`src/rtl/const_div_pkg.sv`:
```
// const_div_pkg: shared types and sizing helpers for the constant divider.
// Optional macro CONST_DIV_UNROLL2_EN selects two steps per cycle in the top.
package const_div_pkg;

  typedef enum logic [1:0] {
    IDLE,
    RUN,
    DONE
  } state_e;

  function automatic int res_w(input int divisor);
    return $clog2(divisor);
  endfunction

  function automatic int nsteps(input int dw, input int cw);
    return (dw + cw - 1) / cw;
  endfunction

  // Dividend padded to whole cycles of upc steps each.
  function automatic int pad_w(input int ns, input int cw, input int upc);
    return ((ns + upc - 1) / upc) * upc * cw;
  endfunction

endpackage

```
`src/rtl/const_div_step.sv`:
```
// const_div_step: one quotient/residue digit step, acc={res_i,chunk_i}.
// Ports: res_i, chunk_i in; q_o = acc/DIVISOR, res_o = acc%DIVISOR out.
module const_div_step #(
  parameter int DIVISOR = 47,
  parameter int CHUNK_W = 3,
  parameter int RES_W   = 6
) (
  input  logic [RES_W-1:0]   res_i,
  input  logic [CHUNK_W-1:0] chunk_i,
  output logic [CHUNK_W-1:0] q_o,
  output logic [RES_W-1:0]   res_o
);

  localparam int AW = RES_W + CHUNK_W;

  logic [AW-1:0] acc;

  // res_i < DIVISOR bounds acc below DIVISOR<<CHUNK_W, so a
  // CHUNK_W-deep restoring subtract of shifted constants is exact.
  always_comb begin
    acc = {res_i, chunk_i};
    q_o = '0;
    for (int i = CHUNK_W - 1; i >= 0; i--) begin
      if (acc >= (AW'(DIVISOR) << i)) begin
        acc    = acc - (AW'(DIVISOR) << i);
        q_o[i] = 1'b1;
      end
    end
    res_o = acc[RES_W-1:0];
  end

endmodule

```
`src/rtl/const_div_seq.sv`:
```
// const_div_seq: digit-serial divide by constant with valid/ready handshakes.
// Ports: in_valid/in_ready/in_dividend, out_valid/out_ready/out_quot/out_rem, busy.
// Macro CONST_DIV_UNROLL2_EN: two cascaded steps per cycle.
module const_div_seq
  import const_div_pkg::*;
#(
  parameter int DIVIDEND_W = 36,
  parameter int DIVISOR    = 47,
  parameter int CHUNK_W    = 3,
  localparam int RES_W     = res_w(DIVISOR),
  localparam int NSTEPS    = nsteps(DIVIDEND_W, CHUNK_W)
) (
  input  logic                  clk,
  input  logic                  rst_n,
  input  logic                  in_valid,
  output logic                  in_ready,
  input  logic [DIVIDEND_W-1:0] in_dividend,
  output logic                  out_valid,
  input  logic                  out_ready,
  output logic [DIVIDEND_W-1:0] out_quot,
  output logic [RES_W-1:0]      out_rem,
  output logic                  busy
);

`ifdef CONST_DIV_UNROLL2_EN
  localparam int UPC = 2;
`else
  localparam int UPC = 1;
`endif
  localparam int SW    = UPC * CHUNK_W;
  localparam int NCYC  = (NSTEPS + UPC - 1) / UPC;
  localparam int PAD_W = pad_w(NSTEPS, CHUNK_W, UPC);
  localparam int CNT_W = $clog2(NCYC + 1);

  state_e                state_q, state_d;
  logic [PAD_W-1:0]      sh_q, sh_d;
  logic [DIVIDEND_W-1:0] quot_q, quot_d;
  logic [RES_W-1:0]      res_q, res_d;
  logic [CNT_W-1:0]      cnt_q, cnt_d;

  logic [CHUNK_W-1:0]    ch0, q0;
  logic [RES_W-1:0]      r0;
  logic [SW-1:0]         qdig;
  logic [RES_W-1:0]      res_nxt;

  assign ch0 = sh_q[PAD_W-1 -: CHUNK_W];

  const_div_step #(
    .DIVISOR(DIVISOR),
    .CHUNK_W(CHUNK_W),
    .RES_W  (RES_W)
  ) u_step0 (
    .res_i  (res_q),
    .chunk_i(ch0),
    .q_o    (q0),
    .res_o  (r0)
  );

`ifdef CONST_DIV_UNROLL2_EN
  logic [CHUNK_W-1:0] ch1, q1;
  logic [RES_W-1:0]   r1;

  assign ch1 = sh_q[PAD_W-CHUNK_W-1 -: CHUNK_W];

  const_div_step #(
    .DIVISOR(DIVISOR),
    .CHUNK_W(CHUNK_W),
    .RES_W  (RES_W)
  ) u_step1 (
    .res_i  (r0),
    .chunk_i(ch1),
    .q_o    (q1),
    .res_o  (r1)
  );

  assign qdig    = {q0, q1};
  assign res_nxt = r1;
`else
  assign qdig    = q0;
  assign res_nxt = r0;
`endif

  always_comb begin
    state_d = state_q;
    sh_d    = sh_q;
    quot_d  = quot_q;
    res_d   = res_q;
    cnt_d   = cnt_q;
    unique case (state_q)
      IDLE: begin
        if (in_valid) begin
          sh_d    = PAD_W'(in_dividend);
          quot_d  = '0;
          res_d   = '0;
          cnt_d   = '0;
          state_d = RUN;
        end
      end
      RUN: begin
        sh_d   = {sh_q[PAD_W-SW-1:0], {SW{1'b0}}};
        // Padded MSB digits are zero, so truncating loses nothing.
        quot_d = {quot_q[DIVIDEND_W-SW-1:0], qdig};
        res_d  = res_nxt;
        cnt_d  = cnt_q + 1'b1;
        if (cnt_q == CNT_W'(NCYC - 1)) begin
          state_d = DONE;
        end
      end
      DONE: begin
        if (out_ready) begin
          state_d = IDLE;
        end
      end
      default: state_d = IDLE;
    endcase
  end

  always_ff @(posedge clk or negedge rst_n) begin
    if (!rst_n) begin
      state_q <= IDLE;
      sh_q    <= '0;
      quot_q  <= '0;
      res_q   <= '0;
      cnt_q   <= '0;
    end else begin
      state_q <= state_d;
      sh_q    <= sh_d;
      quot_q  <= quot_d;
      res_q   <= res_d;
      cnt_q   <= cnt_d;
    end
  end

  assign in_ready  = (state_q == IDLE);
  assign busy      = (state_q == RUN);
  assign out_valid = (state_q == DONE);
  // Mask so a partial result is never visible on the outputs.
  assign out_quot  = out_valid ? quot_q : '0;
  assign out_rem   = out_valid ? res_q : '0;

endmodule

```
`config.mk`:
```
export PLATFORM = asap7
export DESIGN_NAME = const_div_seq
export DESIGN_NICKNAME = d
export VERILOG_FILES = /design/src/rtl/const_div_pkg.sv /design/src/rtl/const_div_step.sv /design/src/rtl/const_div_seq.sv
export SDC_FILE = /design/constraint.sdc
export NUM_CORES = 1
export LEC_CHECK = 0
export BUFFER_PORTS_ARGS = -buffer_cell BUFx2_ASAP7_75t_R
export CAP_MARGIN = 20
export CELL_PAD_IN_SITES_DETAIL_PLACEMENT = 0
export CELL_PAD_IN_SITES_GLOBAL_PLACEMENT = 1
export CORE_UTILIZATION = 47
export CORNER = BC
export DETAILED_ROUTE_END_ITERATION = 8
export HOLD_SLACK_MARGIN = 5.0
export PLACE_DENSITY_LB_ADDON = 0.1
export SLEW_MARGIN = 10
export SYNTH_ARGS = -nofsm -noshare
export SYNTH_HDL_FRONTEND = slang
export SYNTH_HIERARCHICAL = 1
export SYNTH_MINIMUM_KEEP_SIZE = 0
export SYNTH_SLANG_ARGS = --single-unit
```
`constraint.sdc`:
```
# times in ps, capacitances in fF
create_clock -name clk -period 350 [get_ports clk]
set_input_delay 35 -clock clk [delete_from_list [all_inputs] [get_ports clk]]
set_output_delay 35 -clock clk [all_outputs]
set_load 3 [all_outputs]
```
After elaboration in Yosys (flattened, before gate mapping). Cells that the tools add are included.

Eq/ne operators: 6. Magnitude comparators: 3. Reduce and logical (&&, ||, !) cells: 4. Mux-type cells: 20. $add $sub $neg: 4.

Operators by type and width (count): 36-bit one-hot mux with 2 select lines (2); 36-bit two-way mux (3); 6-bit two-way mux (3); 9-bit two-way mux (2); 6-bit one-hot mux with 2 select lines (1); 9-bit by 6-bit greater-or-equal comparator with 1-bit output (second input constant) (1); 9-bit by 7-bit greater-or-equal comparator with 1-bit output (second input constant) (1); 9-bit by 8-bit greater-or-equal comparator with 1-bit output (second input constant) (1); 9-bit by 7-bit subtractor with 9-bit output (second input constant) (1); 9-bit by 8-bit subtractor with 9-bit output (second input constant) (1); 4-bit one-hot mux with 2 select lines (1); 2-bit two-way mux (3); 2-bit one-hot mux with 3 select lines (1); 6-bit subtractor (second input constant) (1); 4-bit by 1-bit adder with 4-bit output (second input constant) (1); 4-bit equality test (second input constant) (1); 4-bit two-way mux (1); 2-bit by 1-bit inequality test with 1-bit output (second input constant) (2); 1-bit two-way mux (3); 3-bit AND reduction (1); 2-bit by 1-bit equality test with 1-bit output (second input constant) (1); 2-bit equality test (second input constant) (1); 2-bit logical NOT (1); 2-bit inequality test (second input constant) (1); 2 further kinds (2).

Bits of input ports: 40. Register bits: 84.

Longest topological paths before layout. Gate-level depths: netlist of the first run.

Word-level depth: 7. Mapped depth: 13. Gate-level depth less buffers: 11.

Cells and area by module. The synthesis of the first run kept the hierarchy.

Modules (own cells, without submodules): const_div_seq (instances 1, area an instance 61.003 um2, cells an instance 384); const_div_step (instances 1, area an instance 9.054 um2, cells an instance 86).

Worst setup path after synthesis of the first run. OpenSTA, ideal clock, no wires.

Path type: register to register. Start point: register sh_q[35]. End point: register res_q[3]. Slack: 34.9 ps. Setup time: 14.9 ps. Buffers on the path: 2. Stages on the path, launching flop included: 14. Data required time: 335.1 ps. Arrival: 300.2 ps. Cell sequence: DFFASRHQNx1 -> INVx1 -> AND4x1 -> BUFx6f -> OA21x2 -> OR4x1 -> OR4x1 -> NAND2x2 -> AO31x2 -> AO21x1 -> BUFx6f -> AND5x1 -> XNOR2x1 -> AO32x1.

Word-level cells in the longest chain between the ends: 7.

Ends and longest elaborated chain: start, declared (RTL line const_div_seq.sv:36) `logic [PAD_W-1:0] sh_q, sh_d;`; start signal, assigned (RTL line const_div_seq.sv:121) `sh_q <= '0;`; start signal, assigned (RTL line const_div_seq.sv:127) `sh_q <= sh_d;`; 9-bit by 8-bit subtractor with 9-bit output / 9-bit by 8-bit greater-or-equal comparator with 1-bit output (equally long branches) (RTL line const_div_step.sv:25, const_div_step.sv:24); 9-bit two-way mux * (RTL line const_div_step.sv:24) `if (acc >= (AW'(DIVISOR) << i)) begin`; 9-bit by 7-bit subtractor with 9-bit output / 9-bit by 7-bit greater-or-equal comparator with 1-bit output (equally long branches) (RTL line const_div_step.sv:25, const_div_step.sv:24); 9-bit two-way mux * (RTL line const_div_step.sv:24); 9-bit by 6-bit greater-or-equal comparator with 1-bit output / 6-bit subtractor (equally long branches) (RTL line const_div_step.sv:24, const_div_step.sv:25); 6-bit two-way mux * (RTL line const_div_step.sv:24); via r0[3] (RTL line const_div_seq.sv:42) `logic [RES_W-1:0] r0;`; 6-bit one-hot mux with 2 select lines * (RTL line const_div_seq.sv:89) `unique case (state_q)`; end signal, assigned (RTL line const_div_seq.sv:129) `res_q <= res_d;`; end, declared (RTL line const_div_seq.sv:38) `logic [RES_W-1:0] res_q, res_d;`.

The timed path passes the listed nets; every way through them passes the cells marked *. A chain may end at the register's enable or synchronous reset.

Final worst setup path of the first run. Ends and elaborated chain as after synthesis.

==> results of run 1 <==
## synthesized netlist by cell type, types with 9 or more instances
| master | n |
|---|---|
| OA211x2 | 33 |
| OA21x2 | 11 |
| DFFASRHQNx1 | 84 |
| BUFx6f | 13 |
| AO32x1 | 9 |
| OR3x1 | 35 |
| AO21x1 | 14 |
| OAI21x1 | 9 |
| BUFx3 | 14 |
| AND3x1 | 16 |
| INVx1 | 57 |
| OAI22x1 | 34 |
| NOR2x1 | 40 |
| AOI21x1 | 36 |
## logic make-up after synthesis
kind of cell | after synthesis
AO/OA/AOI/OAI | 158
XOR/XNOR | 5
buffers and inverters | 98
flip-flops | 84
other | 1
AND/OR/NAND/NOR | 124
## through the flow
stage	power [mW]	instances	cell area, um^2
finish	2.19	720	81.6
floorplan	1.91	553	73.7
global placement	1.95	699	79.4
global route	2.27	720	81.6
CTS	2.19	720	81.6
detailed placement	1.96	699	79.4
## flip-flops by register name (all words and copies together) (netlist names)
name     flops
quot_q      36
res_q        6
cnt_q        4
state_q      2
sh_q        36
## power by group
| group | switching [mW] | total, mW | leakage, nW | internal (mW) |
|---|---|---|---|---|
| combinational | 0.632 | 1.21 | 24.7 | 0.577 |
| clock | 0.125 | 0.236 | 1.38 | 0.111 |
| sequential | 0.165 | 0.743 | 9.30 | 0.578 |
## routing by layer
metal | GRT usage | up-vias
M3 | 0.167 | 273
M4 | 0.0299 | 49
M6 | 0 | 0
M2 | 0.199 | 2819
M1 | - | 1870
M5 | 0.0278 | 0
M7 | 0 | -
## path summary, 6_finish.rpt
check / endpoint / start / slack [ps] / cells past startpoint
min reg2reg: quot_q[3]$_DFFE_PN0P_ / quot_q[0]$_DFFE_PN0P_ / 36 / 1
max in group asynchronous: sh_q[35]$_DFFE_PN0P_ / rst_n / 269 / 4
max: res_q[3]$_DFFE_PN0P_ / sh_q[35]$_DFFE_PN0P_ / 26 / 11
max reg2reg: res_q[3]$_DFFE_PN0P_ / sh_q[35]$_DFFE_PN0P_ / 26 / 11
min in group asynchronous: quot_q[26]$_DFFE_PN0P_ / rst_n / 14 / 3
min: sh_q[0]$_DFFE_PN0P_ / in_dividend[0] / 10 / 3
## worst max-delay path, stage by stage (launching register included)
cell,delay [ps]
DFFASRHQNx1,46
INVx1,19
AND4x1,33
OA21x2,23
OR4x1,33
OR4x1,32
NAND2x2,14
AO31x2,20
AO21x1,21
AND5x1,34
XNOR2x1,16
AO32x1,18
## layout by cell type, fill, tap and decap left out, types with 11 or more instances in the layout
master	Yosys	final
AND3x1	16	16
AO21x1	14	14
AOI21x1	36	36
BUFx2	8	91
BUFx3	14	11
DFFASRHQNx1	84	84
INVx1	57	57
NOR2x1	40	40
OA211x2	33	33
OA21x2	11	11
OAI22x1	34	34
OR3x1	35	35
TIEHIx1	1	84
## cell type report
type,instances,area (um^2),share of cell area
Multi-Input combinational cell,287,31.4,0.385
Clock inverter,2,0.190,0.00232
Clock buffer,14,1.59,0.0195
Sequential cell,84,31.8,0.390
Timing Repair Buffer,101,7.60,0.0931
Tap cell,88,2.57,0.0315
Tie cell,84,3.67,0.0450
Inverter,60,2.71,0.0332
==> out/results.txt, run 1 <==
Max Buffers Root-to-Sink -> 2
Synth area leader -> DFFASRHQNx1
Async SR Flop Fraction -> 1.00
clock latency at the later pin of the worst-skew pair -> 48 ps
synthesis warning total -> 33
number of vias per cell -> 6.96
Layout area overhead -> 16.4%
xor/xnor share of the synthesized area -> 0.0117
CTS Sinks -> 84
total CTS buffers -> 9
Top Layer Used -> M5
Core ar. -> 144 um^2
post-synthesis compound-gate area fraction -> 0.273
max_slew headroom -> 0.506
top cells by area, synth -> DFFASRHQNx1, OAI22x1, AOI21x1, OA211x2, NOR2x1
setup bufs post-CTS -> 0
# rows -> 44
final worst-path cycle share -> 0.927
CTS Hold Bufs -> 5
Max Freq -> 3.08 GHz
post-route ant nets -> 0
die area -> 202 um^2
Hold Violations, Final -> 0
M2 wire length -> 514 um
final setup fails -> 0
top_reg_cell synth -> DFFASRHQNx1
clk slew on worst S/H paths -> 18 ps
Final min period -> 324 ps
number of H-tree levels -> 3
nets -> 667
num ports -> 85
WHS -> 10.0 ps
worst min-delay path category -> input port to register
drt wl/cell -> 1.87 um
Overall Global Routing Usage -> 0.0862
Mapped Cells -> 470
Post-Syn Area -> 70.1 um^2
largest family of logic cells by synthesized area -> compound AO/OA/AOI/OAI gates
root buf cell -> BUFx4
drt first-iter violations -> 161
RSZ-0062 raised after global routing -> false
Crit. End Element -> register
crit path kind -> register to register
diodes inserted -> 0
Setup WS pre-CTS -> 29.7 ps
FILL cells -> 776
arrival time worst endpoint -> 360 ps
die height -> 14.2 um
worst vdd ir -> 6.01 mV
M3 WL post-DR -> 655 um
router iterations before antenna repair -> 3
syn_area_per_cell -> 0.149 um^2
status -> finished clean
Max FO, Critical Path -> 7
simple-gate area share of the yosys netlist -> 0.164
TNS Setup -> 0 ps
post-DP HPWL -> 908 um
Starting Density -> 0.485
layout cell share with drive strength beyond 1 -> 0.304
post-layout util -> 0.565
total gr overflow -> 0
routability cong. -> 0.516
Worst EP required -> 386 ps
Max-cap violations -> 0
# port buffers -> 84
Pleak -> 35.4 nW
Least-Margin Pin Slew -> 158 ps
vias in the first global route -> 4614
Final Worst Setup Slack -> 25.7 ps
Adder-Cell Fraction of Synth Area -> 0
Final Max Slew Viols -> 0
chip width -> 14.2 um
cts repair resizes -> 0
DR WL M4 -> 128 um
Remaining DRCs -> 0
Worst Clk Skew -> 2.57 ps
area share of the largest cell type after synthesis -> 0.455
synth unique cells -> 41
largest net degree at the start of global routing -> 66
Routed WL -> 1350 um
global-route wire length before repair -> 2220 um
CTS tree -> built
crit path launch type -> register
post-synthesis sequential area ratio -> 0.455
number of synthesized register bits -> 84
PD cells -> 26800 nW/um^2
DR vias -> 5011
Note: power is estimated with default switching activity, not from simulation.
==> run 2, diff against run 1 <==
--- a/config.mk
+++ b/config.mk
@@ -13,7 +13,7 @@
 export CORNER = BC
 export DETAILED_ROUTE_END_ITERATION = 8
 export HOLD_SLACK_MARGIN = 5.0
-export PLACE_DENSITY_LB_ADDON = 0.1
+export PLACE_DENSITY = 0.94
 export SLEW_MARGIN = 10
 export SYNTH_ARGS = -nofsm -noshare
 export SYNTH_HDL_FRONTEND = slang
==> run 2 against run 1 <==
Net effect:
- sequential power about the same
- non-clock buffer count down 6
- global-route usage down 0.17 points
==> out/results.txt, run 2 (synthesized netlist as in run 1, its figures left out) <==
Max Freq -> 3.09 GHz
PD cells -> 27200 nW/um^2
Top Family by Delay on Critical Path -> simple AND/OR/NAND/NOR gates
dpl cell area -> 79.0 um^2
number of vias per cell -> 7.02
setup bufs post-CTS -> 0
CTS Sinks -> 84
cts repair resizes -> 0
Net Sw Power -> 926 uW
num ports -> 85
root buf cell -> BUFx4
Final Max Slew Viols -> 0
die area -> 202 um^2
crit path launch type -> register
drt first-iter violations -> 126
Layout area overhead -> 16.0%
clk slew on worst S/H paths -> 19 ps
DR vias -> 5015
RSZ-0062 raised after global routing -> false
crit-path max cell delay -> 47 ps
Final min period -> 324 ps
nets -> 661
FILL cells -> 774
Sw Share -> 0.419
routability cong. -> 0.533
clock latency at the later pin of the worst-skew pair -> 47 ps
Worst Clk Skew -> 2.75 ps
Remaining DRCs -> 0
Reg area -> 31.8 um^2
Flop pwr share -> 0.338
CTS Hold Bufs -> 4
area of the multi-input gates -> 31.4 um^2
Max-cap violations -> 0
Hold Violations, Final -> 0
most frequent cells in the layout -> BUFx2, DFFASRHQNx1, TIEHIx1
layout cell share with drive strength beyond 1 -> 0.297
max_slew headroom -> 0.469
CP bufs+invs -> 1
number of H-tree levels -> 3
clock group share of total power -> 0.116
Max FO, Critical Path -> 7
design area -> 81.3 um^2
global-route wire length before repair -> 2230 um
# rows -> 44
Least-Margin Pin Slew -> 170 ps
Pleak -> 35.0 nW
Crit. End Element -> register
drt wl/cell -> 1.88 um
CTS tree -> built
TNS Setup -> 0 ps
chip width -> 14.2 um
Crit-path slowest cell -> DFFASRHQNx1
diodes inserted -> 0
router iterations before antenna repair -> 3
die height -> 14.2 um
Routed WL -> 1340 um
Max Buffers Root-to-Sink -> 2
total CTS buffers -> 9
largest registers -> quot_q: 36 flops, sh_q: 36 flops, res_q: 6 flops
Overall Global Routing Usage -> 0.0844
post-route ant nets -> 0
worst vdd ir -> 5.42 mV
total gr overflow -> 0
Crit path top cell by count -> OR4x1
Core ar. -> 144 um^2
R2R setup slack -> 26 ps
post-DP HPWL -> 930 um
final setup fails -> 0
arrival time worst endpoint -> 359 ps
# port buffers -> 84
vias in the first global route -> 4725
critical path cell sequence -> INVx1 > AND4x1 > OA21x2 > OR4x1 > OR4x1 > NAND2x2 > AO31x2 > AO21x1 > AND5x1 > XNOR2x1 > AO32x1
Worst EP required -> 385 ps
status -> finished clean
internal power -> 1.28 mW
worst min-delay path category -> input port to register
commonest non-fill, non-tap cell in the layout -> BUFx2
largest net degree at the start of global routing -> 74
final worst-path cycle share -> 0.925
Starting Density -> 0.485
crit path kind -> register to register
Comb pwr share -> 0.547
## run 2: changes by cell type in the layout (fill, tap and decap cells not counted), sizes merged
cell | previous run | this run
BUF | 115 | 109
## run 2: worst min-delay path: stages
cell,delay (ps)
BUFx2,10
AO22x1,12
AO22x1,14
## run 2: area by class of cell
cell class	count	share of cell area
tie	84	0.0452
sequential	84	0.392
inverter	60	0.0334
clock inverter	2	0.00197
multi-input combinational	287	0.387
timing repair buffer	95	0.0872
clock buffer	14	0.0223
tap	88	0.0316
## run 2: through the flow
stage,power (mW),hold slack (ps),util,setup slack (ps),cells
2_1_floorplan,1.91,18.1,-,34.9,553
3_3_place_gp,1.93,38.3,0.547,34.8,694
3_5_place_dp,1.95,38.7,0.547,30.0,694
4_1_cts,2.21,8.97,0.563,28.3,714
5_1_grt,2.28,8.07,0.563,19.8,714
6_report,2.21,10.1,0.563,26.3,714
## run 2: worst paths after layout
kind	from	to	cells past startpoint
setup / recovery	sh_q[35]$_DFFE_PN0P_	res_q[3]$_DFFE_PN0P_	11
hold / removal	in_dividend[1]	sh_q[1]$_DFFE_PN0P_	3
setup reg to reg	sh_q[35]$_DFFE_PN0P_	res_q[3]$_DFFE_PN0P_	11
hold reg to reg	quot_q[0]$_DFFE_PN0P_	quot_q[3]$_DFFE_PN0P_	1
max in group asynchronous	rst_n	quot_q[22]$_DFFE_PN0P_	3
min in group asynchronous	rst_n	sh_q[28]$_DFFE_PN0P_	3
## run 2: power groups by stage
stage                     logic, mW  registers [mW]  clock network (mW)
final                          1.21           0.745               0.255
after floorplan                1.17           0.735                   0
after detailed placement       1.20           0.755                   0
after CTS                      1.20           0.745               0.258
after global placement         1.18           0.752                   0
after global routing           1.26           0.756               0.269
## run 2: routing by layer
layer  vias to the layer above  wire length (um)  GRT usage
M1                        1858                 -          -
M2                        2801               488      0.191
M3                         295               686      0.172
M4                          61               117     0.0200
M5                           0                49     0.0287
M6                           0                 0          0
M7                           -                 0          0
==> run 3, diff against run 2 <==
--- a/config.mk
+++ b/config.mk
@@ -14,6 +14,7 @@
 export DETAILED_ROUTE_END_ITERATION = 8
 export HOLD_SLACK_MARGIN = 5.0
 export PLACE_DENSITY = 0.94
+export REMOVE_ABC_BUFFERS = 1
 export SLEW_MARGIN = 10
 export SYNTH_ARGS = -nofsm -noshare
 export SYNTH_HDL_FRONTEND = slang
==> run 3 against run 2 <==
Net effect:
- sequential power hardly changed
- critical path type unchanged
- first-iteration DRC count is 12% higher
- register-to-register slack lost 3 ps
- cell count down 0.14%
- wire length decreased by 1.9%
- largest power group unchanged
- design area decreased by 0.61%
- combinational power about the same
==> out/results.txt, run 3 (synthesized netlist as in run 1, its figures left out) <==
status -> finished clean
num ports -> 85
Starting Density -> 0.485
Crit-path slowest cell -> DFFASRHQNx1
CP bufs+invs -> 1
crit path kind -> register to register
# port buffers -> 84
Final Worst Setup Slack -> 23.6 ps
Core ar. -> 144 um^2
most frequent cells in the layout -> BUFx2, DFFASRHQNx1, TIEHIx1
clock latency at the later pin of the worst-skew pair -> 48 ps
Reg area -> 31.8 um^2
Crit path top cell by count -> OR4x1
DR WL M4 -> 161 um
FILL cells -> 740
drt wl/cell -> 1.85 um
Routed WL -> 1320 um
Least-Margin Pin Slew -> 167 ps
global-route wire length before repair -> 2170 um
commonest non-fill, non-tap cell in the layout -> BUFx2
placed cells -> 695
root buf cell -> BUFx4
diodes inserted -> 0
number of H-tree levels -> 3
CTS tree -> built
Remaining DRCs -> 0
Max FO, Critical Path -> 7
critical path cell sequence -> INVx1 > AND4x1 > OA21x2 > OR4x1 > OR4x1 > NAND2x2 > AO31x2 > AO21x1 > AND5x1 > XNOR2x1 > AO32x1
Hold Violations, Final -> 0
clk slew on worst S/H paths -> 20 ps
vias in the first global route -> 4712
Max Freq -> 3.06 GHz
largest net degree at the start of global routing -> 51
area of the multi-input gates -> 31.4 um^2
chip width -> 14.2 um
final worst-path cycle share -> 0.933
Max-cap violations -> 0
# rows -> 44
post-route ant nets -> 0
RSZ-0062 raised after global routing -> false
Top Family by Delay on Critical Path -> simple AND/OR/NAND/NOR gates
die area -> 202 um^2
Crit. End Element -> register
Final min period -> 326 ps
Setup WS pre-CTS -> 28.7 ps
M3 WL post-DR -> 636 um
layout cell share with drive strength beyond 1 -> 0.296
crit-path max cell delay -> 47 ps
worst min-delay path category -> input port to asynchronous set/reset pin
drt first-iter violations -> 141
Pleak -> 34.7 nW
post-DP HPWL -> 909 um
worst vdd ir -> 6.03 mV
nets -> 660
total CTS buffers -> 9
Layout area overhead -> 15.3%
routability cong. -> 0.554
max_slew headroom -> 0.479
final setup fails -> 0
arrival time worst endpoint -> 361 ps
Worst EP required -> 385 ps
Overall Global Routing Usage -> 0.0822
total gr overflow -> 0
die height -> 14.2 um
Post-Layout Cell Count -> 713
number of vias per cell -> 6.99
Max Buffers Root-to-Sink -> 2
M2 wire length -> 491 um
crit path launch type -> register
Final Max Slew Viols -> 0
cts repair resizes -> 0
largest registers -> quot_q: 36 flops, sh_q: 36 flops, res_q: 6 flops
Pwr Total -> 2.15 mW
DR vias -> 4981
Worst Clk Skew -> 3.14 ps
router iterations before antenna repair -> 4
CTS Sinks -> 84
PD cells -> 26700 nW/um^2
run 3: per-layer routing:
layer	track usage	part of all wire
M7	0	0
M6	0	0.0046
M5	0.0157	0.016
M4	0.0365	0.12
M3	0.159	0.48
M2	0.192	0.37
run 3: where the power goes:
| part | internal (mW) | switching, mW |
|---|---|---|
| sequential | 0.577 | 0.167 |
| combinational | 0.574 | 0.630 |
| clock | 0.0753 | 0.129 |
run 3: timing repair:
item / CTS / global route
setup buffers: 0 / 0
hold buffers: 2 / 0
setup endpoints to repair: 0 / 0
hold endpoints to repair: 1 / 0
run 3: cell type report:
| cell class | instances | share of cell area |
|---|---|---|
| clock buffer | 10 | 0.0123 |
| clock inverter | 6 | 0.00596 |
| inverter | 60 | 0.0336 |
| multi-input combinational | 287 | 0.389 |
| sequential | 84 | 0.394 |
| tap | 88 | 0.0318 |
| tie | 84 | 0.0455 |
| timing repair buffer | 94 | 0.0877 |
run 3: final timing paths:
path	from	end	slack, ps	cells after the start
min reg2reg	quot_q[2]$_DFFE_PN0P_	quot_q[5]$_DFFE_PN0P_	36	1
max	sh_q[35]$_DFFE_PN0P_	res_q[3]$_DFFE_PN0P_	24	11
min	rst_n	quot_q[17]$_DFFE_PN0P_	8	1
max in group asynchronous	rst_n	res_q[2]$_DFFE_PN0P_	266	2
max reg2reg	sh_q[35]$_DFFE_PN0P_	res_q[3]$_DFFE_PN0P_	24	11
min in group clk	in_dividend[0]	sh_q[0]$_DFFE_PN0P_	10	3
run 3: stage by stage:
stage          setup TNS [ps]  utilization  cell area [um^2]  hold WS [ps]
2_1_floorplan            -859            -              69.6          18.1
3_5_place_dp                0        0.548              79.1          38.4
5_1_grt                     0        0.559              80.8          7.46
3_3_place_gp                0        0.548              79.1          38.3
4_1_cts                     0        0.559              80.8          8.92
6_report                    0        0.559              80.8          8.21
